<file path="config.mk">
export PLATFORM = ihp-sg13g2
export DESIGN_NAME = id_ex_reg
export DESIGN_NICKNAME = d
export VERILOG_FILES = /design/src/rtl/id_ex_reg.sv
export SDC_FILE = /design/constraint.sdc
export NUM_CORES = 1
export LEC_CHECK = 0
export ABC_AREA = 0
export BUFFER_PORTS_ARGS = -buffer_cell sg13g2_buf_2
export CORE_ASPECT_RATIO = 1.1
export CORE_MARGIN = 18
export CORE_UTILIZATION = 49
export CTS_BUF_LIST = sg13g2_buf_4 sg13g2_buf_8
export CTS_CLUSTER_SIZE = 4
export DETAILED_ROUTE_END_ITERATION = 8
export GPL_ROUTABILITY_DRIVEN = 0
export PLACE_DENSITY = 0.83
export SYNTH_ARGS = -nofsm -noshare
export SYNTH_HDL_FRONTEND = slang
export SYNTH_SLANG_ARGS = --single-unit
</file>
<file path="constraint.sdc">
create_clock -name clk -period 1.92 [get_ports clk]
set_clock_uncertainty 0.2 [all_clocks]
set_input_delay 0.384 -clock clk [delete_from_list [all_inputs] [get_ports clk]]
set_output_delay 0.384 -clock clk [all_outputs]
set_load 0.005 [all_outputs]
</file>
<file path="src/rtl/id_ex_reg.sv">
// ID/EX pipeline register: load-use stall detection, writeback-to-decode
// operand bypass, flush squashing and a saturating count of inserted bubbles.
module id_ex_reg #(
  parameter int WIDTH = 32
) (
  input  logic             clk,
  input  logic             rst,
  input  logic             id_valid,
  input  logic [4:0]       id_rs,
  input  logic [4:0]       id_rt,
  input  logic [4:0]       id_rd,
  input  logic [WIDTH-1:0] id_data1,
  input  logic [WIDTH-1:0] id_data2,
  input  logic [WIDTH-1:0] id_imm,
  input  logic [7:0]       id_ctrl,
  input  logic             flush,
  input  logic             wb_regwrite,
  input  logic [4:0]       wb_addr,
  input  logic [WIDTH-1:0] wb_data,
  output logic             ex_valid,
  output logic [4:0]       ex_rs,
  output logic [4:0]       ex_rt,
  output logic [4:0]       ex_dest,
  output logic [WIDTH-1:0] ex_data1,
  output logic [WIDTH-1:0] ex_data2,
  output logic [WIDTH-1:0] ex_imm,
  output logic [7:0]       ex_ctrl,
  output logic             stall,
  output logic [15:0]      bubble_cnt
);

  // state | meaning
  // RUN   | normal issue; load-use hazards may raise stall
  // HOLD  | bubble just inserted for a load-use; stall suppressed one cycle
  typedef enum logic {RUN = 1'b0, HOLD = 1'b1} state_t;

  localparam logic [15:0] CNT_MAX = 16'hFFFF;

  state_t           state_q, state_d;
  logic             ex_valid_q, ex_valid_d;
  logic [4:0]       ex_rs_q, ex_rs_d;
  logic [4:0]       ex_rt_q, ex_rt_d;
  logic [4:0]       ex_dest_q, ex_dest_d;
  logic [WIDTH-1:0] ex_data1_q, ex_data1_d;
  logic [WIDTH-1:0] ex_data2_q, ex_data2_d;
  logic [WIDTH-1:0] ex_imm_q, ex_imm_d;
  logic [7:0]       ex_ctrl_q, ex_ctrl_d;
  logic [15:0]      bubble_cnt_q, bubble_cnt_d;

  logic hazard;
  logic stall_int;
  logic insert_bubble;
  logic byp1;
  logic byp2;

  always_comb begin
    hazard = ex_valid_q & ex_ctrl_q[6] & id_valid & (ex_rt_q != 5'd0) &
             ((ex_rt_q == id_rs) | (ex_rt_q == id_rt));
    // A redirect overrides the hazard: the dependent instruction is squashed
    // anyway, so PC and IF/ID must be free to take the new target.
    stall_int = hazard & ~rst & ~flush & (state_q == RUN);
    insert_bubble = flush | stall_int | ~id_valid;

    byp1 = wb_regwrite & (wb_addr != 5'd0) & (wb_addr == id_rs);
    byp2 = wb_regwrite & (wb_addr != 5'd0) & (wb_addr == id_rt);

    state_d = state_q;
    case (state_q)
      RUN:     if (stall_int) state_d = HOLD;
      HOLD:    state_d = RUN;
      default: state_d = RUN;
    endcase

    ex_valid_d = ~insert_bubble;
    ex_ctrl_d  = insert_bubble ? 8'h00 : id_ctrl;
    ex_rs_d    = id_rs;
    ex_rt_d    = id_rt;
    ex_dest_d  = id_ctrl[2] ? id_rd : id_rt;
    ex_imm_d   = id_imm;
    ex_data1_d = byp1 ? wb_data : id_data1;
    ex_data2_d = byp2 ? wb_data : id_data2;

    bubble_cnt_d = bubble_cnt_q;
    if (stall_int && (bubble_cnt_q != CNT_MAX)) bubble_cnt_d = bubble_cnt_q + 16'd1;
  end

  always_ff @(posedge clk) begin
    if (rst) begin
      state_q      <= RUN;
      ex_valid_q   <= 1'b0;
      ex_ctrl_q    <= '0;
      ex_rs_q      <= '0;
      ex_rt_q      <= '0;
      ex_dest_q    <= '0;
      ex_data1_q   <= '0;
      ex_data2_q   <= '0;
      ex_imm_q     <= '0;
      bubble_cnt_q <= '0;
    end else begin
      state_q      <= state_d;
      ex_valid_q   <= ex_valid_d;
      ex_ctrl_q    <= ex_ctrl_d;
      ex_rs_q      <= ex_rs_d;
      ex_rt_q      <= ex_rt_d;
      ex_dest_q    <= ex_dest_d;
      ex_data1_q   <= ex_data1_d;
      ex_data2_q   <= ex_data2_d;
      ex_imm_q     <= ex_imm_d;
      bubble_cnt_q <= bubble_cnt_d;
    end
  end

  assign ex_valid   = ex_valid_q;
  assign ex_rs      = ex_rs_q;
  assign ex_rt      = ex_rt_q;
  assign ex_dest    = ex_dest_q;
  assign ex_data1   = ex_data1_q;
  assign ex_data2   = ex_data2_q;
  assign ex_imm     = ex_imm_q;
  assign ex_ctrl    = ex_ctrl_q;
  assign stall      = stall_int;
  assign bubble_cnt = bubble_cnt_q;

endmodule

</file>
Yosys cells after proc, flatten, opt, wreduce, memory -nomap -nowiden
Cells that the tools add are included.

Word-level logic and storage cells: 43. Input bits: 161. Output and inout bits: 137. Bits in registers: 137.

$add $sub $neg: 1. Bitwise operators: 18. Reductions and logical operators: 4. Eq/ne operators: 5. Muxes and demuxes: 5.

Operators with widths (count): 32-bit two-way mux (2); 5-bit == test (4); 16-bit by 1-bit adder with 16-bit output (second input constant) (1); 16-bit inequality test (second input constant) (1); 1-bit bitwise AND (10); 5-bit nonzero test (2); 5-bit two-way mux (1); 1-bit NOT (5); 1-bit bitwise OR (3); 1-bit case mux with 2 select lines (1); 2-bit OR reduction (1); 1-bit logical AND (1); 1-bit two-way mux (1).

Longest topological paths before layout
Gate-level depths: netlist of run 1.

Depth after elaboration: 10. Gate-level depth with buffers: 7.

Worst setup path after synthesis of run 1
No wires, ideal clock.

Kind: input -> output. Start: in id_rs[2]. End: out stall. Path slack: 329 ps. Cell stages on the path: 6. Required time: 1336 ps. Data arrival time: 1007 ps. Path buffers: 2. Cell sequence: xor2_1 -> nor3_1 -> a22oi_1 -> buf_1 -> buf_2 -> nor2_1.

Cells in the longest elaborated chain, start to end: 6.

RTL lines: start: declaration (line 9) `input logic [4:0] id_rs,`; 5-bit == test (line 58) `((ex_rt_q == id_rs) | (ex_rt_q == id_rt));`; 1-bit bitwise OR (line 58); 1-bit bitwise AND (line 57) `hazard = ex_valid_q & ex_ctrl_q[6] & id_valid & (ex_rt_q != 5'd0) &`; 1-bit bitwise AND (3 in a row) (line 61) `stall_int = hazard & ~rst & ~flush & (state_q == RUN);`; end: declaration (line 28) `output logic stall,`.

No other way between the ends.

Worst setup path after layout of run 1
Start: reg ex_rt_q[2], in the netlist ex_rt[2]. End: out stall.

Cells in the longest elaborated chain, start to end: 6. Elaborated cells between the ends (all ways): 9.

RTL lines: start: declaration (line 42) `logic [4:0] ex_rt_q, ex_rt_d;`; start signal: assignment (line 104) `ex_rt_q <= ex_rt_d;`; 5-bit == test or 5-bit nonzero test (tied branches) (line 58, 57); 1-bit bitwise OR or 1-bit bitwise AND (tied branches) (line 58, 57); 1-bit bitwise AND * (line 57); 1-bit bitwise AND * (3 in a row) (line 61).

Every way passes the cells marked *; elsewhere a longest branch is shown, timed or not.

==> run summary, run 1 <==
Post-Syn Instances -> 569
Synth Area per Inst -> 18.93 um2
DR DRC count -> 0
Clock root buffer -> buf_8
Fmax achieved -> 0.5568 GHz
Clock latency on the worst-skew pair -> 0.30 ns
Compound-gate portion of the synthesized area -> 0.06956
XOR/XNOR Fraction of Synth Area -> 0.02695
Max clock buf depth -> 3
Slowest cell delay on critical path -> 0.22 ns
Routed WL -> 29.99 mm
Number of max-fanout violations in the final report -> 1
Antenna viol nets, final -> 0
Worst-margin pin slew -> 0.2448 ns
Status -> complete, but fails checks
Die Y -> 191.5 um
RSZ-0062 raised after global routing -> no
WL/cell -> 27.59 um
CTS tree -> done
Placed cell areas -> 0.01458 mm2
Fin util -> 0.7404
Post-synth cell types -> 30
Core ar. -> 0.02134 mm2
Max Cap Viol -> 0
Post-synthesis mux area share -> 0.01684
Yosys top cell by area -> dfrbpq_1
# Taps -> 0
Hpwl dp -> 22.79 mm
Post-synth top area share -> 0.6230
Via count -> 5369
Maximum vdd drop -> 13360 uV
Post-Synthesis Cell Area -> 0.01077 mm2
Headroom to the max-slew limit -> 0.9024
Ant diodes -> 0
Die area -> 0.03397 mm2
Final-report hold violation count -> 0
Starting DRT DRC Count -> 346
Critical Path Fanout Max -> 4
GRT overflow -> 0
First-pass GRT wire length -> 43.06 mm
Period minus WS final -> 1.796 ns
Final nets -> 1241
CTS Sinks -> 137
Clk slew on worst S/H paths -> 0.03 ns
CP Cell Sequence -> xor2_1, nor3_1, a22oi_1, nor2_1, buf_2
Setup TNS -> 0 ns
Hold slack final -> 0.02808 ns
Area Growth Syn to Fin -> 46.66%
PD cells -> 463.4 mW/mm2
Seq/Total Area, Yosys -> 0.6230
Ranking of synthesized cells by area -> dfrbpq_1 62%, a21oi_1 6.1%, nand2b_1 5.4%
Detailed Routing Iterations Pass 1 -> 4
Post-route cell area -> 0.01580 mm2
Setup CP Type -> flip-flop to primary output
Critical Path RT -> 1.34 ns
CTS Hold Bufs -> 0
Vias per cell -> 4.939
Postcts setup bufs -> 0
Fillers -> 953
Synth warn -> 1
Pin count of the biggest net entering global routing -> 17
Violated checks -> fanout limit
Synth Flop Type -> dfrbpq_1
Antenna violations before repair -> 0
Final Max Tran Viols -> 0
Final Setup Violations -> 0
I/O pins -> 298
Type of the worst min-delay path -> input pin to flip-flop
# resized after CTS -> 0
Initial Utilization -> 0.5048
TritonCTS Buffers -> 49
CP max stage cell -> dfrbpq_1
IO Port Bufs -> 297
Die X -> 177.4 um
Simple-Gate Fraction of Synth Area -> 0.2201
FF+latch count, synth -> 137
Floorplan row count -> 40
Worst setup EP type -> primary output
Number of global-route vias before repair -> 5430
Total power draw -> 7.321 mW
CP startpoint kind -> flip-flop
Layout cell share with drive strength beyond 1 -> 0.3367
Largest family of logic cells by synthesized area -> simple AND/OR/NAND/NOR gates
Tot GR Track Use -> 0.1159
Arrival @ worst endpoint -> 1.21 ns
LEAKAGE -> 457.9 nW
H-tree depth -> 5
Final period utilization -> 0.9354
[flip-flops by register name (all words and copies together) (netlist names)]
register,count
bubble_cnt,16
ex_ctrl,8
ex_data1,32
ex_data2,32
ex_dest,5
ex_imm,32
ex_rs,5
ex_rt,5
ex_valid,1
state_q,1
[area by class of cell]
class | instances | area (um2) | area share
multi-input combinational | 376 | 3593 | 0.2274
inverter | 17 | 92.53 | 0.005857
clock buffer | 49 | 1156 | 0.07316
tie | 137 | 994.3 | 0.06294
sequential | 137 | 6711 | 0.4248
timing repair buffer | 362 | 3202 | 0.2027
clock inverter | 9 | 48.99 | 0.003101
[logic make-up after synthesis]
kind of cell,after synthesis
compound gates,82
simple gates,264
xor+xnor,20
other cells,1
buf+inv,55
flops,137
mux,10
[routing by layer]
layer	part of all wire	wire, um	up-vias	global-route usage
Metal5	0.00037	11	-	0
Metal4	0.022	660	4	0.002649
Metal2	0.54	16220	2385	0.2992
Metal1	-	-	2857	-
Metal3	0.44	13090	123	0.1754
[critical path: cells and delay by family, from the launching register on]
family / cells / cell delay (ns)
XOR/XNOR: 1 / 0.12
flip-flops: 1 / 0.22
AO/OA/AOI/OAI: 1 / 0.18
buffers and inverters: 1 / 0.11
AND/OR/NAND/NOR: 2 / 0.28
[cells in the mapped netlist (5+ instances only)]
library cell	number
dfrbpq_1	137
nand2_1	79
a21oi_1	73
nand2b_1	64
nor2b_1	49
nor2_1	28
buf_1	17
inv_1	17
buf_2	16
xor2_1	14
mux2_1	10
nand4_1	9
o21ai_1	7
nor3_1	6
xnor2_1	6
nand3_1	5
nor3_2	5
nor4_2	5
[metrics by stage]
step | cells | setup WS (ns)
6_report | 1087 | 0.1240
5_1_grt | 1087 | 0.0009722
4_1_cts | 1085 | 0.08025
3_5_place_dp | 1027 | 0.04941
3_3_place_gp | 1027 | 0.07141
2_1_floorplan | 705 | 0.3288
[path summary, 6_finish.rpt]
check | from | to | slack [ns] | cells past startpoint
worst max-delay path | ex_rt[2] | stall | 0.12 | 5
worst min-delay path | id_ctrl[7] | ex_ctrl[7] | 0.03 | 3
worst max register to register | ex_rt[2] | bubble_cnt[6] | 0.23 | 7
worst min register to register | bubble_cnt[7] | bubble_cnt[7] | 0.18 | 2
[power breakdown]
group	internal (mW)	total [mW]	switching, mW
Clock	1.88	2.84	0.957
Sequential	4.00	4.02	0.0281
Combinational	0.229	0.461	0.232
Total	6.10	7.32	1.22
[layout by cell type, fill, tap and decap left out, drive strengths merged, types with 9 or more instances in the layout]
cell    count
a21oi      73
nand2      79
mux2       10
tiehi     137
nor3       11
nand4       9
dfrbpq    137
xor2       14
inv        26
nor2       28
nand2b     65
buf       411
nor2b      49
(Power assumes the default switching activity.)
==> inputs of run 2 (changes only) <==
--- a/config.mk
+++ b/config.mk
@@ -9,12 +9,12 @@
 export BUFFER_PORTS_ARGS = -buffer_cell sg13g2_buf_2
 export CORE_ASPECT_RATIO = 1.1
 export CORE_MARGIN = 18
-export CORE_UTILIZATION = 49
+export CORE_UTILIZATION = 30
 export CTS_BUF_LIST = sg13g2_buf_4 sg13g2_buf_8
 export CTS_CLUSTER_SIZE = 4
 export DETAILED_ROUTE_END_ITERATION = 8
 export GPL_ROUTABILITY_DRIVEN = 0
-export PLACE_DENSITY = 0.83
+export HOLD_SLACK_MARGIN = 0.02
 export SYNTH_ARGS = -nofsm -noshare
 export SYNTH_HDL_FRONTEND = slang
 export SYNTH_SLANG_ARGS = --single-unit
==> run 2 against run 1 <==
  * Register-to-register slack better by 0.08 ns
  * Setup slack better by 0.033 ns
  * Critical endpoint unchanged
  * Non-clock buffer count is 50 higher
  * Cell count is 4.6% higher
  * The flow still finishes with violations (fanout limit)
  * Hold slack better by 0.031 ns
  * Via count is 2.3% higher
  * Utilization is 27 points lower
  * Highest routed layer is now Metal4
  * Die area is 50% higher
  * Total power is 0.72% higher
  * Flip-flop and latch count stayed put
  * Global-route usage is 3.9 points lower
  * Sequential share of layout area is 2.2 points lower
==> run summary, run 2 (synthesized netlist as in run 1, its figures left out) <==
Status -> complete, but fails checks (unchanged)
Violated checks -> fanout limit (unchanged)
Core ar. -> 0.03538 mm2 (was 0.02134 mm2)
Hpwl dp -> 23.54 mm (was 22.79 mm)
Critical Path RT -> 1.34 ns (about the same)
GRT overflow -> 0 (unchanged)
Type of the worst min-delay path -> input pin to flip-flop (unchanged)
Die Y -> 234.7 um (was 191.5 um)
# resized after CTS -> 0 (unchanged)
LEAKAGE -> 1282 nW (was 457.9 nW)
Critical Path Fanout Max -> 4 (unchanged)
Final period utilization -> 0.9181 (was 0.9354)
WL/cell -> 26.13 um (was 27.59 um)
Ant diodes -> 0 (unchanged)
Pre-CTS WS -> 0.05966 ns (was 0.04941 ns)
IO Port Bufs -> 297 (unchanged)
Pin count of the biggest net entering global routing -> 17 (unchanged)
Clock root buffer -> buf_8 (unchanged)
Setup TNS -> 0 ns (unchanged)
Fin util -> 0.4705 (was 0.7404)
DR DRC count -> 0 (unchanged)
Arrival @ worst endpoint -> 1.18 ns (was 1.21 ns)
Metal3 routed WL -> 12.31 mm (was 13.09 mm)
Placed Instances -> 1024 (was 1027)
Max Cap Viol -> 0 (unchanged)
Routed WL -> 29.71 mm (was 29.99 mm)
Floorplan row count -> 52 (was 40)
CP startpoint kind -> flip-flop (unchanged)
I/O pins -> 298 (unchanged)
RSZ-0062 raised after global routing -> no (unchanged)
Final-report hold violation count -> 0 (unchanged)
Antenna violations before repair -> 0 (unchanged)
Worst setup EP type -> primary output (unchanged)
Detailed Routing Iterations Pass 1 -> 4 (unchanged)
Most common cell after layout, fill and taps aside -> buf_2 (unchanged)
Area Growth Syn to Fin -> 54.54% (was 46.66%)
CTS Sinks -> 137 (unchanged)
Tot GR Track Use -> 0.07665 (was 0.1159)
Fmax achieved -> 0.5673 GHz (was 0.5568 GHz)
Most frequent cells in the layout -> 307 x buf_2, 137 x dfrbpq_1, 137 x tiehi (was 301 x buf_2, 137 x dfrbpq_1, 137 x tiehi)
Metal2 Wirelength -> 17.06 mm (was 16.22 mm)
Period minus WS final -> 1.763 ns (was 1.796 ns)
Worst-margin pin slew -> 0.2456 ns (was 0.2448 ns)
Via count -> 5490 (was 5369)
Top sig layer -> Metal4 (was Metal5)
Final Max Tran Viols -> 0 (unchanged)
Number of max-fanout violations in the final report -> 1 (unchanged)
Placed cell areas -> 0.01456 mm2 (was 0.01458 mm2)
Layout cell share with drive strength beyond 1 -> 0.3254 (was 0.3367)
Final Setup Violations -> 0 (unchanged)
PD cells -> 442.9 mW/mm2 (was 463.4 mW/mm2)
Final worst-path setup slack -> 0.1572 ns (was 0.1240 ns)
Initial Utilization -> 0.3045 (was 0.5048)
Clock latency on the worst-skew pair -> 0.30 ns (about the same)
Maximum vdd drop -> 11480 uV (was 13360 uV)
Finished Layout Cells -> 1137 (was 1087)
# Taps -> 0 (unchanged)
TritonCTS Buffers -> 49 (unchanged)
Headroom to the max-slew limit -> 0.9020 (was 0.9024)
Max clock buf depth -> 3 (unchanged)
CTS tree -> done (unchanged)
Clk slew on worst S/H paths -> 0.03 ns (about the same)
Post-route cell area -> 0.01665 mm2 (was 0.01580 mm2)
Die X -> 216.7 um (was 177.4 um)
H-tree depth -> 5 (unchanged)
First-pass GRT wire length -> 43.39 mm (was 43.06 mm)
Number of global-route vias before repair -> 5696 (was 5430)
Starting DRT DRC Count -> 299 (was 346)
Final nets -> 1291 (was 1241)
Die area -> 0.05086 mm2 (was 0.03397 mm2)
Vias per cell -> 4.828 (was 4.939)
Antenna viol nets, final -> 0 (unchanged)
WL Metal4 -> 347 um (was 660 um)
Setup CP Type -> flip-flop to primary output (unchanged)
-- run 2: layer usage --
layer   vias up  GRT usage
Metal1     2953          -
Metal2     2470     0.2031
Metal3       67     0.1143
Metal4        0          0
Metal5        -          0
-- run 2: stage by stage --
step	power (mW)	hold WS (ns)
3_5_place_dp	4.494	0.1590
2_1_floorplan	4.216	0.1282
5_1_grt	7.634	0.02034
4_1_cts	7.399	0.02274
3_3_place_gp	4.487	0.1527
6_report	7.374	0.05885
-- run 2: worst max-delay path: stages, from the launching register on --
cell	delay (ns)
dfrbpq_1	0.22
xor2_1	0.12
nor3_1	0.15
a22oi_1	0.17
nor2_1	0.12
buf_2	0.10
-- run 2: cell type report --
| class | instances | area (um2) |
|---|---|---|
| tie cells | 137 | 994.3 |
| clock inverters | 9 | 48.99 |
| fillers | 2091 | 18730 |
| repair buffers | 412 | 4052 |
| inverters | 17 | 92.53 |
| clock buffers | 49 | 1156 |
| multi-input cells | 376 | 3593 |
| flip-flops and latches | 137 | 6711 |
-- run 2: where the power goes --
group          internal, mW  total [mW]  switching (mW)
clock                  1.88        2.84           0.957
sequential             4.00        4.02          0.0253
combinational         0.286       0.516           0.229
-- run 2: final timing paths --
check	slack, ns	start	endpoint	cells after the start
max reg2reg	0.31	bubble_cnt[0]	bubble_cnt[13]	6
min reg2reg	0.17	bubble_cnt[9]	bubble_cnt[9]	2
max	0.16	ex_rt[2]	stall	5
min	0.06	wb_data[22]	ex_data1[22]	3
-- run 2: what timing repair did --
item                                    CTS  global route
setup buffers                             0             2
hold buffers                             36            17
endpoints found under the setup margin    0             1
endpoints found under the hold margin    36            14
